===== config.mk =====
export PLATFORM = ihp-sg13g2
export DESIGN_NAME = commit_obsv_tx
export DESIGN_NICKNAME = d
export VERILOG_FILES = /design/src/rtl/commit_obsv_tx_pkg.sv /design/src/rtl/commit_obsv_tx_obsv_rec_fifo.sv /design/src/rtl/commit_obsv_tx.sv
export SDC_FILE = /design/constraint.sdc
export NUM_CORES = 1
export LEC_CHECK = 0
export ABC_AREA = 1
export ABC_CLOCK_PERIOD_IN_PS = 1800
export BUFFER_PORTS_ARGS = -buffer_cell sg13g2_buf_2
export CAP_MARGIN = 25
export CORE_ASPECT_RATIO = 0.5
export CORE_MARGIN = 20
export CORE_UTILIZATION = 40
export CTS_CLUSTER_SIZE = 4
export DETAILED_ROUTE_END_ITERATION = 6
export HOLD_SLACK_MARGIN = 0.08
export PLACE_DENSITY = 0.63
export SYNTH_ARGS = -nofsm -noshare
export SYNTH_HDL_FRONTEND = slang
export SYNTH_HIERARCHICAL = 1
export SYNTH_SLANG_ARGS = --single-unit

===== constraint.sdc =====
create_clock -name clk -period 1.8 [get_ports clk]
set_clock_uncertainty 0.15 [all_clocks]
set_input_delay 0.45 -clock clk [delete_from_list [all_inputs] [get_ports clk]]
set_output_delay 0.45 -clock clk [all_outputs]
set_load 0.02 [all_outputs]

===== src/rtl/commit_obsv_tx_pkg.sv =====
// Shared definitions for the commit-observation transmit path: field widths, FSM encoding, record width.
// Build option: OBSV_LD_DATA_EN adds the per-record load-result field.
`ifndef ROB_SIZE_LOG
`define ROB_SIZE_LOG 4
`endif
`ifndef MEMD_SIZE_LOG
`define MEMD_SIZE_LOG 8
`endif
// Packed record: {[ld_data], mem_valid, mem_rdwt, mem_addr, seq, last}
`define OBSV_REC_W(MEMD_W, SEQ_W, DATA_W) ((MEMD_W) + (SEQ_W) + (DATA_W) + 3)

package commit_obsv_tx_pkg;
    localparam int ROB_SIZE_LOG_DEF  = `ROB_SIZE_LOG;
    localparam int MEMD_SIZE_LOG_DEF = `MEMD_SIZE_LOG;
    localparam int SEQ_W_DEF         = 8;
    localparam int DATA_W_DEF        = 8;
`ifdef OBSV_LD_DATA_EN
    localparam bit LD_DATA_EN = 1'b1;
`else
    localparam bit LD_DATA_EN = 1'b0;
`endif

    typedef enum logic [1:0] {
        ST_RUN   = 2'd0,
        ST_DRAIN = 2'd1,
        ST_DONE  = 2'd2
    } obsv_state_e;
endpackage


===== src/rtl/commit_obsv_tx_obsv_rec_fifo.sv =====
// Record FIFO: registered storage, head read straight from the array, count/full/empty flags.
module obsv_rec_fifo #(
    parameter int W     = 8,
    parameter int DEPTH = 4
) (
    input  logic                       clk,
    input  logic                       rst,
    input  logic                       push,
    input  logic                       pop,
    input  logic [W-1:0]               wdata,
    output logic [W-1:0]               rdata,
    output logic [$clog2(DEPTH):0]     count,
    output logic                       full,
    output logic                       empty
);
    localparam int AW = $clog2(DEPTH);

    logic [W-1:0]  mem_q [DEPTH];
    logic [AW-1:0] wptr_q, rptr_q;
    logic [AW:0]   cnt_q;
    logic          wr_en, rd_en;

    assign full  = (cnt_q == (AW+1)'(DEPTH));
    assign empty = (cnt_q == '0);
    assign wr_en = push && !full;
    assign rd_en = pop && !empty;
    assign count = cnt_q;
    assign rdata = mem_q[rptr_q];

    // Pointers wrap naturally since DEPTH is a power of two
    always_ff @(posedge clk or negedge rst) begin
        if (!rst) begin
            wptr_q <= '0;
            rptr_q <= '0;
            cnt_q  <= '0;
        end else begin
            if (wr_en) wptr_q <= wptr_q + 1'b1;
            if (rd_en) rptr_q <= rptr_q + 1'b1;
            if (wr_en && !rd_en)      cnt_q <= cnt_q + 1'b1;
            else if (rd_en && !wr_en) cnt_q <= cnt_q - 1'b1;
        end
    end

    always_ff @(posedge clk) begin
        if (wr_en) mem_q[wptr_q] <= wdata;
    end
endmodule


===== src/rtl/commit_obsv_tx.sv =====
// Commit-observation transmitter: seq numbering, record FIFO, stall request and ROB-drain FSM.
// Build option: OBSV_LD_DATA_EN adds c_rd_data / tx_rd_data.
module commit_obsv_tx
    import commit_obsv_tx_pkg::*;
#(
    parameter int FIFO_DEPTH    = 4,
    parameter int ROB_SIZE_LOG  = ROB_SIZE_LOG_DEF,
    parameter int MEMD_SIZE_LOG = MEMD_SIZE_LOG_DEF,
    parameter int SEQ_W         = SEQ_W_DEF,
    parameter int DATA_W        = DATA_W_DEF
) (
    input  logic                     clk,
    input  logic                     rst,
    input  logic                     c_valid,
    input  logic                     c_mem_valid,
    input  logic                     c_mem_rdwt,
    input  logic [MEMD_SIZE_LOG-1:0] c_mem_addr,
    input  logic                     c_squash,
    input  logic [ROB_SIZE_LOG-1:0]  rob_head,
    input  logic [ROB_SIZE_LOG-1:0]  rob_tail,
    input  logic                     drain_req,
`ifdef OBSV_LD_DATA_EN
    input  logic [DATA_W-1:0]        c_rd_data,
    output logic [DATA_W-1:0]        tx_rd_data,
`endif
    output logic                     tx_valid,
    input  logic                     tx_ready,
    output logic                     tx_mem_valid,
    output logic                     tx_mem_rdwt,
    output logic [MEMD_SIZE_LOG-1:0] tx_mem_addr,
    output logic [SEQ_W-1:0]         tx_seq,
    output logic                     tx_last,
    output logic                     cpu_stall,
    output logic                     drain_done
);
    localparam int AW    = $clog2(FIFO_DEPTH);
    localparam int DW    = LD_DATA_EN ? DATA_W : 0;
    localparam int REC_W = `OBSV_REC_W(MEMD_SIZE_LOG, SEQ_W, DW);
    localparam int A_LO  = SEQ_W + 1;
    localparam int A_HI  = SEQ_W + MEMD_SIZE_LOG;

    obsv_state_e             state_q;
    logic [SEQ_W-1:0]        seq_q;
    logic [ROB_SIZE_LOG-1:0] tail_snap_q, tail_m1;
    logic                    drain_done_q;
    logic                    push, pop, tag_last, full, empty;
    logic [AW:0]             count;
    logic [REC_W-1:0]        wdata, rdata;

    assign tail_m1  = tail_snap_q - 1'b1;
    assign tag_last = (state_q == ST_DRAIN) && (c_squash || rob_head == tail_m1);
    assign push     = c_valid && !full && (state_q != ST_DONE);
    assign pop      = tx_valid && tx_ready;

    // DONE freezes the copy for good; otherwise stall only while the FIFO is full
    assign cpu_stall  = (count == (AW+1)'(FIFO_DEPTH)) || (state_q == ST_DONE);
    assign drain_done = drain_done_q;

`ifdef OBSV_LD_DATA_EN
    logic [DATA_W-1:0] ld_data;
    assign ld_data    = (c_mem_valid && c_mem_rdwt) ? c_rd_data : '0;
    assign wdata      = {ld_data, c_mem_valid, c_mem_rdwt, c_mem_addr, seq_q, tag_last};
    assign tx_rd_data = tx_valid ? rdata[REC_W-1 -: DATA_W] : '0;
`else
    assign wdata      = {c_mem_valid, c_mem_rdwt, c_mem_addr, seq_q, tag_last};
`endif

    obsv_rec_fifo #(.W(REC_W), .DEPTH(FIFO_DEPTH)) u_fifo (
        .clk   (clk),
        .rst   (rst),
        .push  (push),
        .pop   (pop),
        .wdata (wdata),
        .rdata (rdata),
        .count (count),
        .full  (full),
        .empty (empty)
    );

    assign tx_valid     = !empty;
    assign tx_last      = tx_valid & rdata[0];
    assign tx_seq       = tx_valid ? rdata[SEQ_W:1] : '0;
    assign tx_mem_addr  = tx_valid ? rdata[A_HI:A_LO] : '0;
    assign tx_mem_rdwt  = tx_valid & rdata[A_HI+1];
    assign tx_mem_valid = tx_valid & rdata[A_HI+2];

    always_ff @(posedge clk or negedge rst) begin
        if (!rst) begin
            state_q      <= ST_RUN;
            seq_q        <= '0;
            tail_snap_q  <= '0;
            drain_done_q <= 1'b0;
        end else begin
            if (push)           seq_q        <= seq_q + 1'b1;
            if (pop && rdata[0]) drain_done_q <= 1'b1;
            case (state_q)
                ST_RUN: begin
                    if (drain_req) begin
                        tail_snap_q <= rob_tail;
                        state_q     <= ST_DRAIN;
                    end
                end
                ST_DRAIN: begin
                    if (push && tag_last) state_q <= ST_DONE;
                end
                default: ;
            endcase
        end
    end
endmodule


==> results of run 1 <==
[final cells by class]
| cell class | count | area (µm²) | share of cell area (%) |
|---|---|---|---|
| clock inverter | 14 | 76.2 | 0.731 |
| sequential | 98 | 4800 | 46.1 |
| timing repair buffer | 100 | 907 | 8.70 |
| clock buffer | 17 | 749 | 7.19 |
| multi-input combinational | 348 | 3100 | 29.8 |
| tie | 76 | 552 | 5.29 |
| inverter | 40 | 236 | 2.26 |
[synthesized netlist by cell type (3+ instances only)]
cell type / number / share of area [%]
sg13g2_a22oi_1: 19 / 2.4
sg13g2_buf_1: 13 / 1.1
sg13g2_xnor2_1: 13 / 2.2
sg13g2_buf_2: 9 / 0.96
sg13g2_buf_4: 3 / 0.51
sg13g2_dfrbpq_1: 98 / 56
sg13g2_nand2_1: 132 / 11
sg13g2_nand3_1: 11 / 1.2
sg13g2_xor2_1: 4 / 0.68
sg13g2_buf_8: 8 / 2.2
sg13g2_nor2_1: 10 / 0.85
sg13g2_inv_1: 39 / 2.5
sg13g2_nor2b_1: 22 / 2.3
sg13g2_a21oi_1: 41 / 4.4
sg13g2_o21ai_1: 79 / 8.4
sg13g2_mux2_1: 5 / 1.1
[flip-flops by register name (all words and copies together) (netlist names)]
register,flops
tail_snap_q,4
seq_q,8
drain_done,1
u_fifo/wptr_q,2
u_fifo/rptr_q,2
u_fifo/count,3
u_fifo/mem_q,76
state_q,2
[timing repair]
action                     in CTS  in global routing
pin swaps                       1                  1
resized for setup              17                  8
cloned                          0                  0
setup endpoints to repair      20                 17
setup buffers                   0                  1
[stage by stage]
| stage | std cells | util [%] |
|---|---|---|
| finish | 693 | 51.4 |
| global route | 693 | 51.4 |
| detailed placement | 661 | 46.9 |
| CTS | 692 | 51.2 |
| global placement | 661 | 46.9 |
| floorplan | 595 | - |
[report_power, final]
group,switching (µW),internal [µW],total (µW)
logic,751,519,1270
registers,42.1,3030,3070
clock network,666,1350,2020
total,1460,4900,6360
[path summary, 6_finish.rpt]
| kind | startpoint | endpoint | slack, ns | cells after the start |
|---|---|---|---|---|
| setup / recovery | u_fifo/rptr_q[0] | tx_seq[7] | 0.05 | 6 |
| hold / removal | drain_done | drain_done | 0.13 | 1 |
| setup reg to reg | u_fifo/count[1] | u_fifo/mem_q[1][12] | 0.18 | 12 |
| hold reg to reg | drain_done | drain_done | 0.13 | 1 |
| max in group asynchronous | rst | seq_q[6] | 0.95 | 2 |
| min in group asynchronous | rst | u_fifo/count[0] | 0.24 | 1 |
[worst register-to-register path, stage delays in order, from the launching register on]
cell             delay [ns]
sg13g2_dfrbpq_1        0.22
sg13g2_nor2_2          0.10
sg13g2_nand2_1         0.06
sg13g2_inv_1           0.03
sg13g2_inv_1           0.03
sg13g2_nand3_1         0.10
sg13g2_inv_1           0.09
sg13g2_inv_1           0.05
sg13g2_a21oi_2         0.12
sg13g2_nand3_1         0.10
sg13g2_buf_2           0.14
sg13g2_buf_1           0.16
sg13g2_o21ai_1         0.13
[layer usage]
| layer | up-vias | part of all wire (%) | GRT usage, % |
|---|---|---|---|
| Metal2 | 1552 | 55 | 14.0 |
| Metal3 | 24 | 45 | 9.48 |
| Metal4 | 0 | 0.35 | 0 |
| Metal5 | - | 0 | 0 |
| Metal1 | 2037 | - | - |
[cells by family after synthesis]
family	after synthesis	share of synthesized area [%]
simple gates	185	16.8
compound gates	141	15.5
flops	98	56.2
buf+inv	73	7.40
xor+xnor	17	2.89
mux	5	1.06
other cells	1	0.0850
[layout by cell type, fill, tap and decap left out, drive strengths merged]
cell / synthesis / routed
nand3: 11 / 11
a22oi: 19 / 19
a21o: 1 / 1
inv: 40 / 54
nand2b: 1 / 1
nand4: 1 / 1
nand2: 134 / 134
nor3: 2 / 2
nor2b: 22 / 22
o21ai: 79 / 79
mux2: 5 / 5
xor2: 4 / 4
xnor2: 13 / 13
dfrbpq: 98 / 98
and2: 2 / 2
nor2: 12 / 12
a21oi: 42 / 42
tiehi: 1 / 76
buf: 33 / 117
==> reports/summary.txt, run 1 <==
PLACEMENT
-------------------------------------------------------------------------------------------
Final weighted congestion in routability-driven placement ....................        0.487
Post-DP Area .................................................................     9510 µm²
Minimum setup slack after placement ..........................................     0.132 ns
HPWL after detailed placement ................................................     10800 µm
Input/output buffers .........................................................           45

GLOBAL ROUTING
-------------------------------------------------------------------------------------------
Number of global-route vias before repair ....................................         3922
Wire length of the first global-routing pass .................................     23400 µm
Grt total ovfl ...............................................................            0
Pin count of the biggest net entering global routing .........................           17
GR Util All Layers ...........................................................        5.72%
Number of antenna violations at the first check in global routing ............            0

STA
-------------------------------------------------------------------------------------------
Normalized max-slew margin ...................................................        90.6%
Tightest hold margin .........................................................     0.133 ns
Final Hold Viols .............................................................            0
Worst Max-Slew Pin Slew ......................................................     0.236 ns
Post-layout minimum cycle time ...............................................      1.75 ns
Maximum achievable frequency .................................................      572 MHz
Final setup violation count ..................................................            0
Number of max-slew violations in the final report ............................            0
Post-layout worst setup margin ...............................................    0.0530 ns
Fraction of the cycle the final worst path needs .............................        97.1%
Accumulated negative setup slack .............................................         0 ns
RSZ-0062 raised after global routing .........................................         true
Max-fanout violation count ...................................................            1

YOSYS
-------------------------------------------------------------------------------------------
Number of distinct library cells after synthesis .............................           27
Mean instance size in the synthesized netlist ................................     16.4 µm²
Post-Synthesis Cells .........................................................          520
Yosys reg bits ...............................................................           98
Total number of yosys warnings ...............................................            4
Share of synthesized area occupied by flip-flops and latches .................        56.2%
Synthesized area .............................................................     8540 µm²
Post-synth top flop .......................................................... sg13g2_dfrbpq_1

CTS
-------------------------------------------------------------------------------------------
Clk slew on worst S/H paths ..................................................      0.03 ns
Clock tree root buffer cell .................................................. sg13g2_buf_8
CTS tree .....................................................................         done
Hold-fix buffers at CTS ......................................................            0
Number of buffers created by CTS .............................................           17
Number of buffers between clock root and the deepest sink ....................            2
H-Tree Depth .................................................................            4
Sink Count ...................................................................           98
Latest clock arrival within the worst-skew pair ..............................      0.30 ns

CRITICAL PATH
-------------------------------------------------------------------------------------------
Setup crit end kind .......................................................... primary output
Required @ worst endpoint ....................................................      1.20 ns
Most numerous cell on the critical path ...................................... sg13g2_buf_4
Max incr delay on CP .........................................................      0.22 ns
Signal arrival time at the worst endpoint ....................................      1.15 ns
CP max stage cell ............................................................ sg13g2_dfrbpq_2
Number of buffers and inverters on the critical path .........................            3
Max FO, Critical Path ........................................................            8
Cell family with the largest share of critical-path delay .................... buffers and inverters
Critical-path cell list ...................................................... buf_4 > buf_4 > a21oi_1 > a22oi_1 > nor2b_2 > buf_2
Category of the most critical setup path ..................................... flop to primary output
CP Launch Type ...............................................................         flop

ROUTE
-------------------------------------------------------------------------------------------
First-pass iteration count of the detailed router ............................            4
Total Metal3 wirelength after detailed routing ...............................      6460 µm
Average wire length per cell after detail routing ............................      20.8 µm
Post-DR vias/cell ............................................................         5.21
Number of design-rule violations left by the first detailed-router iteration .          134
WL Metal4 ....................................................................        51 µm
Final Routed Wirelength ......................................................     14400 µm
Remaining DRCs ...............................................................            0
Via count ....................................................................         3613
WL Metal2 ....................................................................      7920 µm
Remaining antenna violation count after routing ..............................            0

FINAL LAYOUT
-------------------------------------------------------------------------------------------
Growth of design area from synthesis to finish ...............................        22.1%
Post-route cell area .........................................................    10400 µm²
Final net count ..............................................................          705
Number of fill cells in the layout ...........................................         1191
Antenna diode instance count .................................................            0
Fraction of layout instances using a drive strength above 1 ..................        13.7%

FLOORPLANNING
-------------------------------------------------------------------------------------------
Effective utilization at floorplan ...........................................        42.1%
Number of I/O pins ...........................................................           46
Core footprint ...............................................................    20300 µm²
Vertical die dimension .......................................................       143 µm
Tap cell instance count ......................................................            0
Core Rows ....................................................................           26
Die extent in x ..............................................................       247 µm
Die Outline Area .............................................................    35300 µm²

POWER
-------------------------------------------------------------------------------------------
Leakage power total ..........................................................     0.665 µW
Pwr Density ..................................................................   610 nW/µm²
Worst VDD drop ...............................................................    0.00679 V
Sum of internal, switching and leakage power .................................      6360 µW

OUTCOME
-------------------------------------------------------------------------------------------
Violated checks .............................................................. max-fanout violations
Run status ................................................................... finished with violations

RUN
-------------------------------------------------------------------------------------------
Number of max-cap violations .................................................            0

WORST HOLD PATH
-------------------------------------------------------------------------------------------
Type of the worst min-delay path ............................................. flop to flop

Power figures use the tool's default switching activity.
==> inputs of run 2 (changes only) <==
BUFFER_PORTS_ARGS = -buffer_cell sg13g2_buf_4   (was -buffer_cell sg13g2_buf_2)
==> run 2 against run 1 <==
The flow still finishes with violations (max-fanout violations). Largest power group unchanged. Sequential cell count is the same. Via count grew 2.0%. Highest routed layer unchanged. Clock power is essentially flat.
==> reports/summary.txt, run 2 (same netlist as run 1, synthesis figures left out) <==
CRITICAL PATH
-------------------------------------------------------------------------------------------
CP Launch Type ...............................................................         flop
Signal arrival time at the worst endpoint ....................................      1.12 ns   -0.03 ns
Max FO, Critical Path ........................................................            8   unchanged
Required @ worst endpoint ....................................................      1.20 ns   about the same
Setup crit end kind .......................................................... primary output
Max incr delay on CP .........................................................      0.22 ns   about the same
CP max stage cell ............................................................ sg13g2_dfrbpq_2
Most numerous cell on the critical path ...................................... sg13g2_buf_8
Category of the most critical setup path ..................................... flop to primary output
Critical-path cell list ...................................................... inv_4 > buf_8 > buf_8 > nand2_1 > a22oi_1 > nor2b_2 > buf_8
Cell family with the largest share of critical-path delay .................... buffers and inverters
Number of buffers and inverters on the critical path .........................            4   +1

FLOORPLANNING
-------------------------------------------------------------------------------------------
Die Outline Area .............................................................    35300 µm²   unchanged
Vertical die dimension .......................................................       143 µm   unchanged
Core Rows ....................................................................           26   unchanged
Core footprint ...............................................................    20300 µm²   unchanged
Number of I/O pins ...........................................................           46   unchanged
Effective utilization at floorplan ...........................................        42.1%   unchanged
Tap cell instance count ......................................................            0   unchanged
Die extent in x ..............................................................       247 µm   unchanged

ROUTE
-------------------------------------------------------------------------------------------
Final Routed Wirelength ......................................................     14900 µm   +3.3%
Average wire length per cell after detail routing ............................      21.2 µm   +2.0%
Remaining antenna violation count after routing ..............................            0   unchanged
Total Metal3 wirelength after detailed routing ...............................      6770 µm   +4.8%
Remaining DRCs ...............................................................            0   unchanged
First-pass iteration count of the detailed router ............................            4   unchanged
Via count ....................................................................         3686   +2.0%
Number of design-rule violations left by the first detailed-router iteration .          173   +29%
WL Metal4 ....................................................................        85 µm   +67%
Post-DR vias/cell ............................................................         5.25   +0.71%
WL Metal2 ....................................................................      8050 µm   +1.7%

GLOBAL ROUTING
-------------------------------------------------------------------------------------------
Pin count of the biggest net entering global routing .........................           17   unchanged
Number of global-route vias before repair ....................................         3970   +1.2%
Number of antenna violations at the first check in global routing ............            0   unchanged
GR Util All Layers ...........................................................        5.95%   +0.23 points
Grt total ovfl ...............................................................            0   unchanged
Wire length of the first global-routing pass .................................     24200 µm   +3.5%

CTS
-------------------------------------------------------------------------------------------
Number of buffers created by CTS .............................................           17   unchanged
Sink Count ...................................................................           98   unchanged
Latest clock arrival within the worst-skew pair ..............................      0.30 ns   about the same
H-Tree Depth .................................................................            4   unchanged
Clk slew on worst S/H paths ..................................................      0.03 ns   about the same
Number of buffers between clock root and the deepest sink ....................            2   unchanged
Hold-fix buffers at CTS ......................................................            0   unchanged
Clock tree root buffer cell .................................................. sg13g2_buf_8
CTS tree .....................................................................         done

STA
-------------------------------------------------------------------------------------------
Number of max-slew violations in the final report ............................            0   unchanged
Final setup violation count ..................................................            0   unchanged
Max-fanout violation count ...................................................            1   unchanged
Worst Max-Slew Pin Slew ......................................................     0.258 ns   +0.0222 ns
Normalized max-slew margin ...................................................        89.7%   -0.89 points
Final Hold Viols .............................................................            0   unchanged
Tightest hold margin .........................................................     0.138 ns   +0.00507 ns
Maximum achievable frequency .................................................      580 MHz   +1.3%
Accumulated negative setup slack .............................................         0 ns   unchanged
RSZ-0062 raised after global routing .........................................         true
Fraction of the cycle the final worst path needs .............................        95.8%   -1.3 points
Post-layout minimum cycle time ...............................................      1.72 ns   -0.0230 ns

FINAL LAYOUT
-------------------------------------------------------------------------------------------
Fraction of layout instances using a drive strength above 1 ..................        17.2%   +3.5 points
Top Registers ................................................................ u_fifo/mem_q (76), seq_q (8), tail_snap_q (4)
Most used cells in the layout excluding fill and tap cells ................... sg13g2_nand2_1, sg13g2_dfrbpq_1, sg13g2_o21ai_1
Multi-input logic area .......................................................     3180 µm²   +2.3%
Antenna diode instance count .................................................            0   unchanged
Register containing the most flip-flops in the final layout .................. u_fifo/mem_q
Sequential cell area .........................................................     4800 µm²   about the same
Flip-flop count of the largest register after layout .........................           76   unchanged
Final core utilization .......................................................        54.0%   +2.6 points
Most common cell after layout, fill and taps aside ........................... sg13g2_nand2_1
Growth of design area from synthesis to finish ...............................        28.4%
Final net count ..............................................................          714   +1.3%
Number of fill cells in the layout ...........................................         1149   -3.5%

POWER
-------------------------------------------------------------------------------------------
Pwr Density ..................................................................   618 nW/µm²   +1.4%
Worst VDD drop ...............................................................     0.0165 V   +140%
Sum of internal, switching and leakage power .................................      6770 µW   +6.5%
Leakage power total ..........................................................     0.647 µW   -2.7%

WORST HOLD PATH
-------------------------------------------------------------------------------------------
Type of the worst min-delay path ............................................. flop to flop

OUTCOME
-------------------------------------------------------------------------------------------
Violated checks .............................................................. max-fanout violations
Run status ................................................................... finished with violations

RUN
-------------------------------------------------------------------------------------------
Number of max-cap violations .................................................            0   unchanged

PLACEMENT
-------------------------------------------------------------------------------------------
HPWL after detailed placement ................................................     11400 µm   +5.2%
Final weighted congestion in routability-driven placement ....................        0.489   +0.31%
Input/output buffers .........................................................           45   unchanged

run 2: routing by layer:
layer | global-route usage [%] | vias to the layer above | share of wire [%]
Metal5 | 0 | - | 0
Metal4 | 0 | 0 | 0.57
Metal3 | 9.93 | 26 | 45
Metal2 | 14.4 | 1601 | 54
Metal1 | - | 2059 | -
run 2: report_power, final:
part	switching, µW	internal [µW]
combinational	823	836
clock	680	1350
sequential	52.6	3030
run 2: area by class of cell:
| cell class | count | area share [%] |
|---|---|---|
| sequential | 98 | 43.8 |
| multi-input combinational | 348 | 29.0 |
| timing repair buffer | 109 | 12.4 |
| clock buffer | 17 | 6.84 |
| tie | 76 | 5.03 |
| inverter | 40 | 2.19 |
| clock inverter | 14 | 0.695 |
run 2: final timing paths:
check / startpoint / end / slack [ns] / cells past startpoint
max: u_fifo/rptr_q[0] / tx_mem_addr[3] / 0.08 / 7
min: u_fifo/mem_q[1][11] / u_fifo/mem_q[1][11] / 0.14 / 2
max reg2reg: u_fifo/count[1] / u_fifo/mem_q[2][1] / 0.23 / 12
min reg2reg: u_fifo/mem_q[1][11] / u_fifo/mem_q[1][11] / 0.14 / 2
max in group asynchronous: rst / u_fifo/rptr_q[1] / 0.98 / 2
min in group asynchronous: rst / drain_done / 0.20 / 1
run 2: what timing repair did:
item | CTS | global route
pin swaps | 0 | 8
resized for setup | 21 | 37
setup buffers | 0 | 7
setup endpoints to repair | 19 | 20
run 2: worst register-to-register path: cells and delay by family, from the launching register on:
family                 cells  stage delay, ns
AO/OA/AOI/OAI              2            0.23
AND/OR/NAND/NOR            4            0.39
buffers and inverters      6            0.45
flip-flops                 1            0.22
run 2: metrics by stage:
| step | worst slack, ns | area [µm²] | cells |
|---|---|---|---|
| final | 0.0760 | 11000 | 702 |
| after global routing | -0.0343 | 11000 | 702 |
| after CTS | 0.00148 | 10700 | 695 |
| after detailed placement | 0.143 | 9800 | 664 |
| after global placement | 0.154 | 9800 | 664 |
| after floorplan | 0.259 | 9080 | 595 |
==> inputs of run 3 (changes only) <==
CORE_ASPECT_RATIO = not set   (was 0.5)
==> run 3 against run 2 <==
Register-to-register slack worse by 0.03 ns. The run still ends with max-fanout violations unresolved. Highest routed layer is now Metal5. Global-route usage up 0.14 points. Routed wire length shrank 0.85%. Sequential share of layout area is 0.78 points higher. Final cell count is 1.9% lower.
==> reports/summary.txt, run 3 (same netlist as run 1, synthesis figures left out) <==
FLOORPLANNING
-------------------------------------------------------------------------------------------
Core footprint ...............................................................    20400 µm²   +0.61%
Core Rows ....................................................................           37   +42%
Vertical die dimension .......................................................       186 µm   +30%
Tap cell instance count ......................................................            0   unchanged
Die extent in x ..............................................................       186 µm   -25%
Number of I/O pins ...........................................................           46   unchanged
Die Outline Area .............................................................    34600 µm²   -2.0%
Effective utilization at floorplan ...........................................        41.8%   -0.25 points

CTS
-------------------------------------------------------------------------------------------
CTS tree .....................................................................         done
Clk slew on worst S/H paths ..................................................      0.03 ns   about the same
Clock tree root buffer cell .................................................. sg13g2_buf_8
Sink Count ...................................................................           98   unchanged
H-Tree Depth .................................................................            4   unchanged
Hold-fix buffers at CTS ......................................................            0   unchanged
Latest clock arrival within the worst-skew pair ..............................      0.29 ns   about the same
Number of buffers created by CTS .............................................           17   unchanged
Number of buffers between clock root and the deepest sink ....................            2   unchanged

ROUTE
-------------------------------------------------------------------------------------------
Post-DR vias/cell ............................................................         5.45   +3.9%
Final Routed Wirelength ......................................................     14800 µm   -0.85%
Average wire length per cell after detail routing ............................      21.4 µm   +1.0%
Number of design-rule violations left by the first detailed-router iteration .          151   -13%
First-pass iteration count of the detailed router ............................            4   unchanged
Remaining antenna violation count after routing ..............................            0   unchanged
Via count ....................................................................         3758   +2.0%
Remaining DRCs ...............................................................            0   unchanged

STA
-------------------------------------------------------------------------------------------
Worst Max-Slew Pin Slew ......................................................     0.261 ns   +0.00256 ns
Max-fanout violation count ...................................................            1   unchanged
Post-layout worst setup margin ...............................................    0.0641 ns   -0.0119 ns
Maximum achievable frequency .................................................      576 MHz   -0.69%
Number of max-slew violations in the final report ............................            0   unchanged
Final setup violation count ..................................................            0   unchanged
RSZ-0062 raised after global routing .........................................         true
Normalized max-slew margin ...................................................        89.6%   -0.10 points
Final Hold Viols .............................................................            0   unchanged
Accumulated negative setup slack .............................................         0 ns   unchanged
Fraction of the cycle the final worst path needs .............................        96.4%   +0.66 points
Post-layout minimum cycle time ...............................................      1.74 ns   +0.0119 ns

FINAL LAYOUT
-------------------------------------------------------------------------------------------
Register containing the most flip-flops in the final layout .................. u_fifo/mem_q
Growth of design area from synthesis to finish ...............................        26.2%
Antenna diode instance count .................................................            0   unchanged
Top Registers ................................................................ u_fifo/mem_q (76), seq_q (8), tail_snap_q (4)
Post-route cell area .........................................................    10800 µm²   -1.7%
Most common cell after layout, fill and taps aside ........................... sg13g2_nand2_1
Fraction of layout instances using a drive strength above 1 ..................        16.0%   -1.3 points
Final net count ..............................................................          701   -1.8%
Number of fill cells in the layout ...........................................         1170   +1.8%
Flip-flop count of the largest register after layout .........................           76   unchanged
Most used cells in the layout excluding fill and tap cells ................... sg13g2_nand2_1, sg13g2_dfrbpq_1, sg13g2_o21ai_1

PLACEMENT
-------------------------------------------------------------------------------------------
HPWL after detailed placement ................................................     11500 µm   +0.90%
Final weighted congestion in routability-driven placement ....................        0.495   +1.4%
Post-DP Area .................................................................     9700 µm²   -0.98%
Input/output buffers .........................................................           45   unchanged
Minimum setup slack after placement ..........................................     0.107 ns   -0.0362 ns

OUTCOME
-------------------------------------------------------------------------------------------
Run status ................................................................... finished with violations
Violated checks .............................................................. max-fanout violations

GLOBAL ROUTING
-------------------------------------------------------------------------------------------
Wire length of the first global-routing pass .................................     24300 µm   +0.27%
Number of global-route vias before repair ....................................         3968   -0.050%
Pin count of the biggest net entering global routing .........................           17   unchanged
GR Util All Layers ...........................................................        6.09%   +0.14 points
Number of antenna violations at the first check in global routing ............            0   unchanged
Grt total ovfl ...............................................................            0   unchanged

CRITICAL PATH
-------------------------------------------------------------------------------------------
Critical-path cell list ...................................................... buf_8 > buf_8 > a21oi_1 > a22oi_1 > nor2b_1 > buf_4
Required @ worst endpoint ....................................................      1.20 ns   about the same
Signal arrival time at the worst endpoint ....................................      1.14 ns   +0.02 ns
Category of the most critical setup path ..................................... flop to primary output
CP Launch Type ...............................................................         flop
Most numerous cell on the critical path ...................................... sg13g2_buf_8
Setup crit end kind .......................................................... primary output
CP max stage cell ............................................................ sg13g2_dfrbpq_2
Max FO, Critical Path ........................................................            7   -1
Max incr delay on CP .........................................................      0.23 ns   about the same

RUN
-------------------------------------------------------------------------------------------
Number of max-cap violations .................................................            0   unchanged

POWER
-------------------------------------------------------------------------------------------
Pwr Density ..................................................................   617 nW/µm²   -0.12%
Worst VDD drop ...............................................................    0.00973 V   -41%
Leakage power total ..........................................................     0.661 µW   +2.1%

WORST HOLD PATH
-------------------------------------------------------------------------------------------
Type of the worst min-delay path ............................................. flop to flop

[run 3: cell types whose count changed in the layout (fill, tap and decap cells not counted), sizes merged]
cell / previous run / this run
buf: 126 / 113
[run 3: final timing paths]
check,start,to,cells past startpoint,slack [ns]
max in group asynchronous,rst,u_fifo/rptr_q[1],2,1.01
min reg2reg,drain_done,drain_done,1,0.14
max reg2reg,u_fifo/count[0],u_fifo/mem_q[3][17],12,0.20
min,drain_done,drain_done,1,0.14
min in group asynchronous,rst,u_fifo/count[2],1,0.22
max,u_fifo/rptr_q[0],tx_seq[4],6,0.06
[run 3: area by class of cell]
cell class	count	area (µm²)	area share, %
clock inverters	14	76.2	0.708
inverters	40	236	2.19
clock buffers	17	749	6.96
repair buffers	96	1220	11.3
multi-input cells	348	3140	29.1
flip-flops and latches	98	4800	44.6
tie cells	76	552	5.12
[run 3: worst max-delay path, delay by kind of cell, from the launching register on]
family | cells | cell delay (ns)
flops | 1 | 0.23
simple gates | 1 | 0.13
buf+inv | 3 | 0.28
compound gates | 2 | 0.19
[run 3: timing repair]
action                                  in CTS  in global routing
setup buffers                                1                  1
endpoints found under the hold margin        0                  0
pin swaps                                    1                  5
gates resized for setup                     25                 27
endpoints found under the setup margin      20                 20
[run 3: power by group]
part	internal (µW)	switching [µW]
registers	3030	50.2
clock network	1350	658
logic	767	790
[run 3: metal layers]
| metal | global-route usage [%] | wire, µm | vias to the layer above |
|---|---|---|---|
| Metal1 | - | - | 2026 |
| Metal2 | 15.0 | 7830 | 1675 |
| Metal3 | 9.88 | 6620 | 55 |
| Metal4 | 0.0392 | 312 | 2 |
| Metal5 | 0 | 9 | - |
[run 3: through the flow]
| step | std cells | total power (µW) | util [%] | hold WS, ns |
|---|---|---|---|---|
| 2_1_floorplan | 595 | 3850 | - | 0.117 |
| 3_3_place_gp | 656 | 4400 | 47.5 | 0.128 |
| 3_5_place_dp | 656 | 4410 | 47.5 | 0.133 |
| 4_1_cts | 688 | 6560 | 52.1 | 0.142 |
| 5_1_grt | 689 | 6940 | 52.8 | 0.156 |
| 6_report | 689 | 6650 | 52.8 | 0.140 |
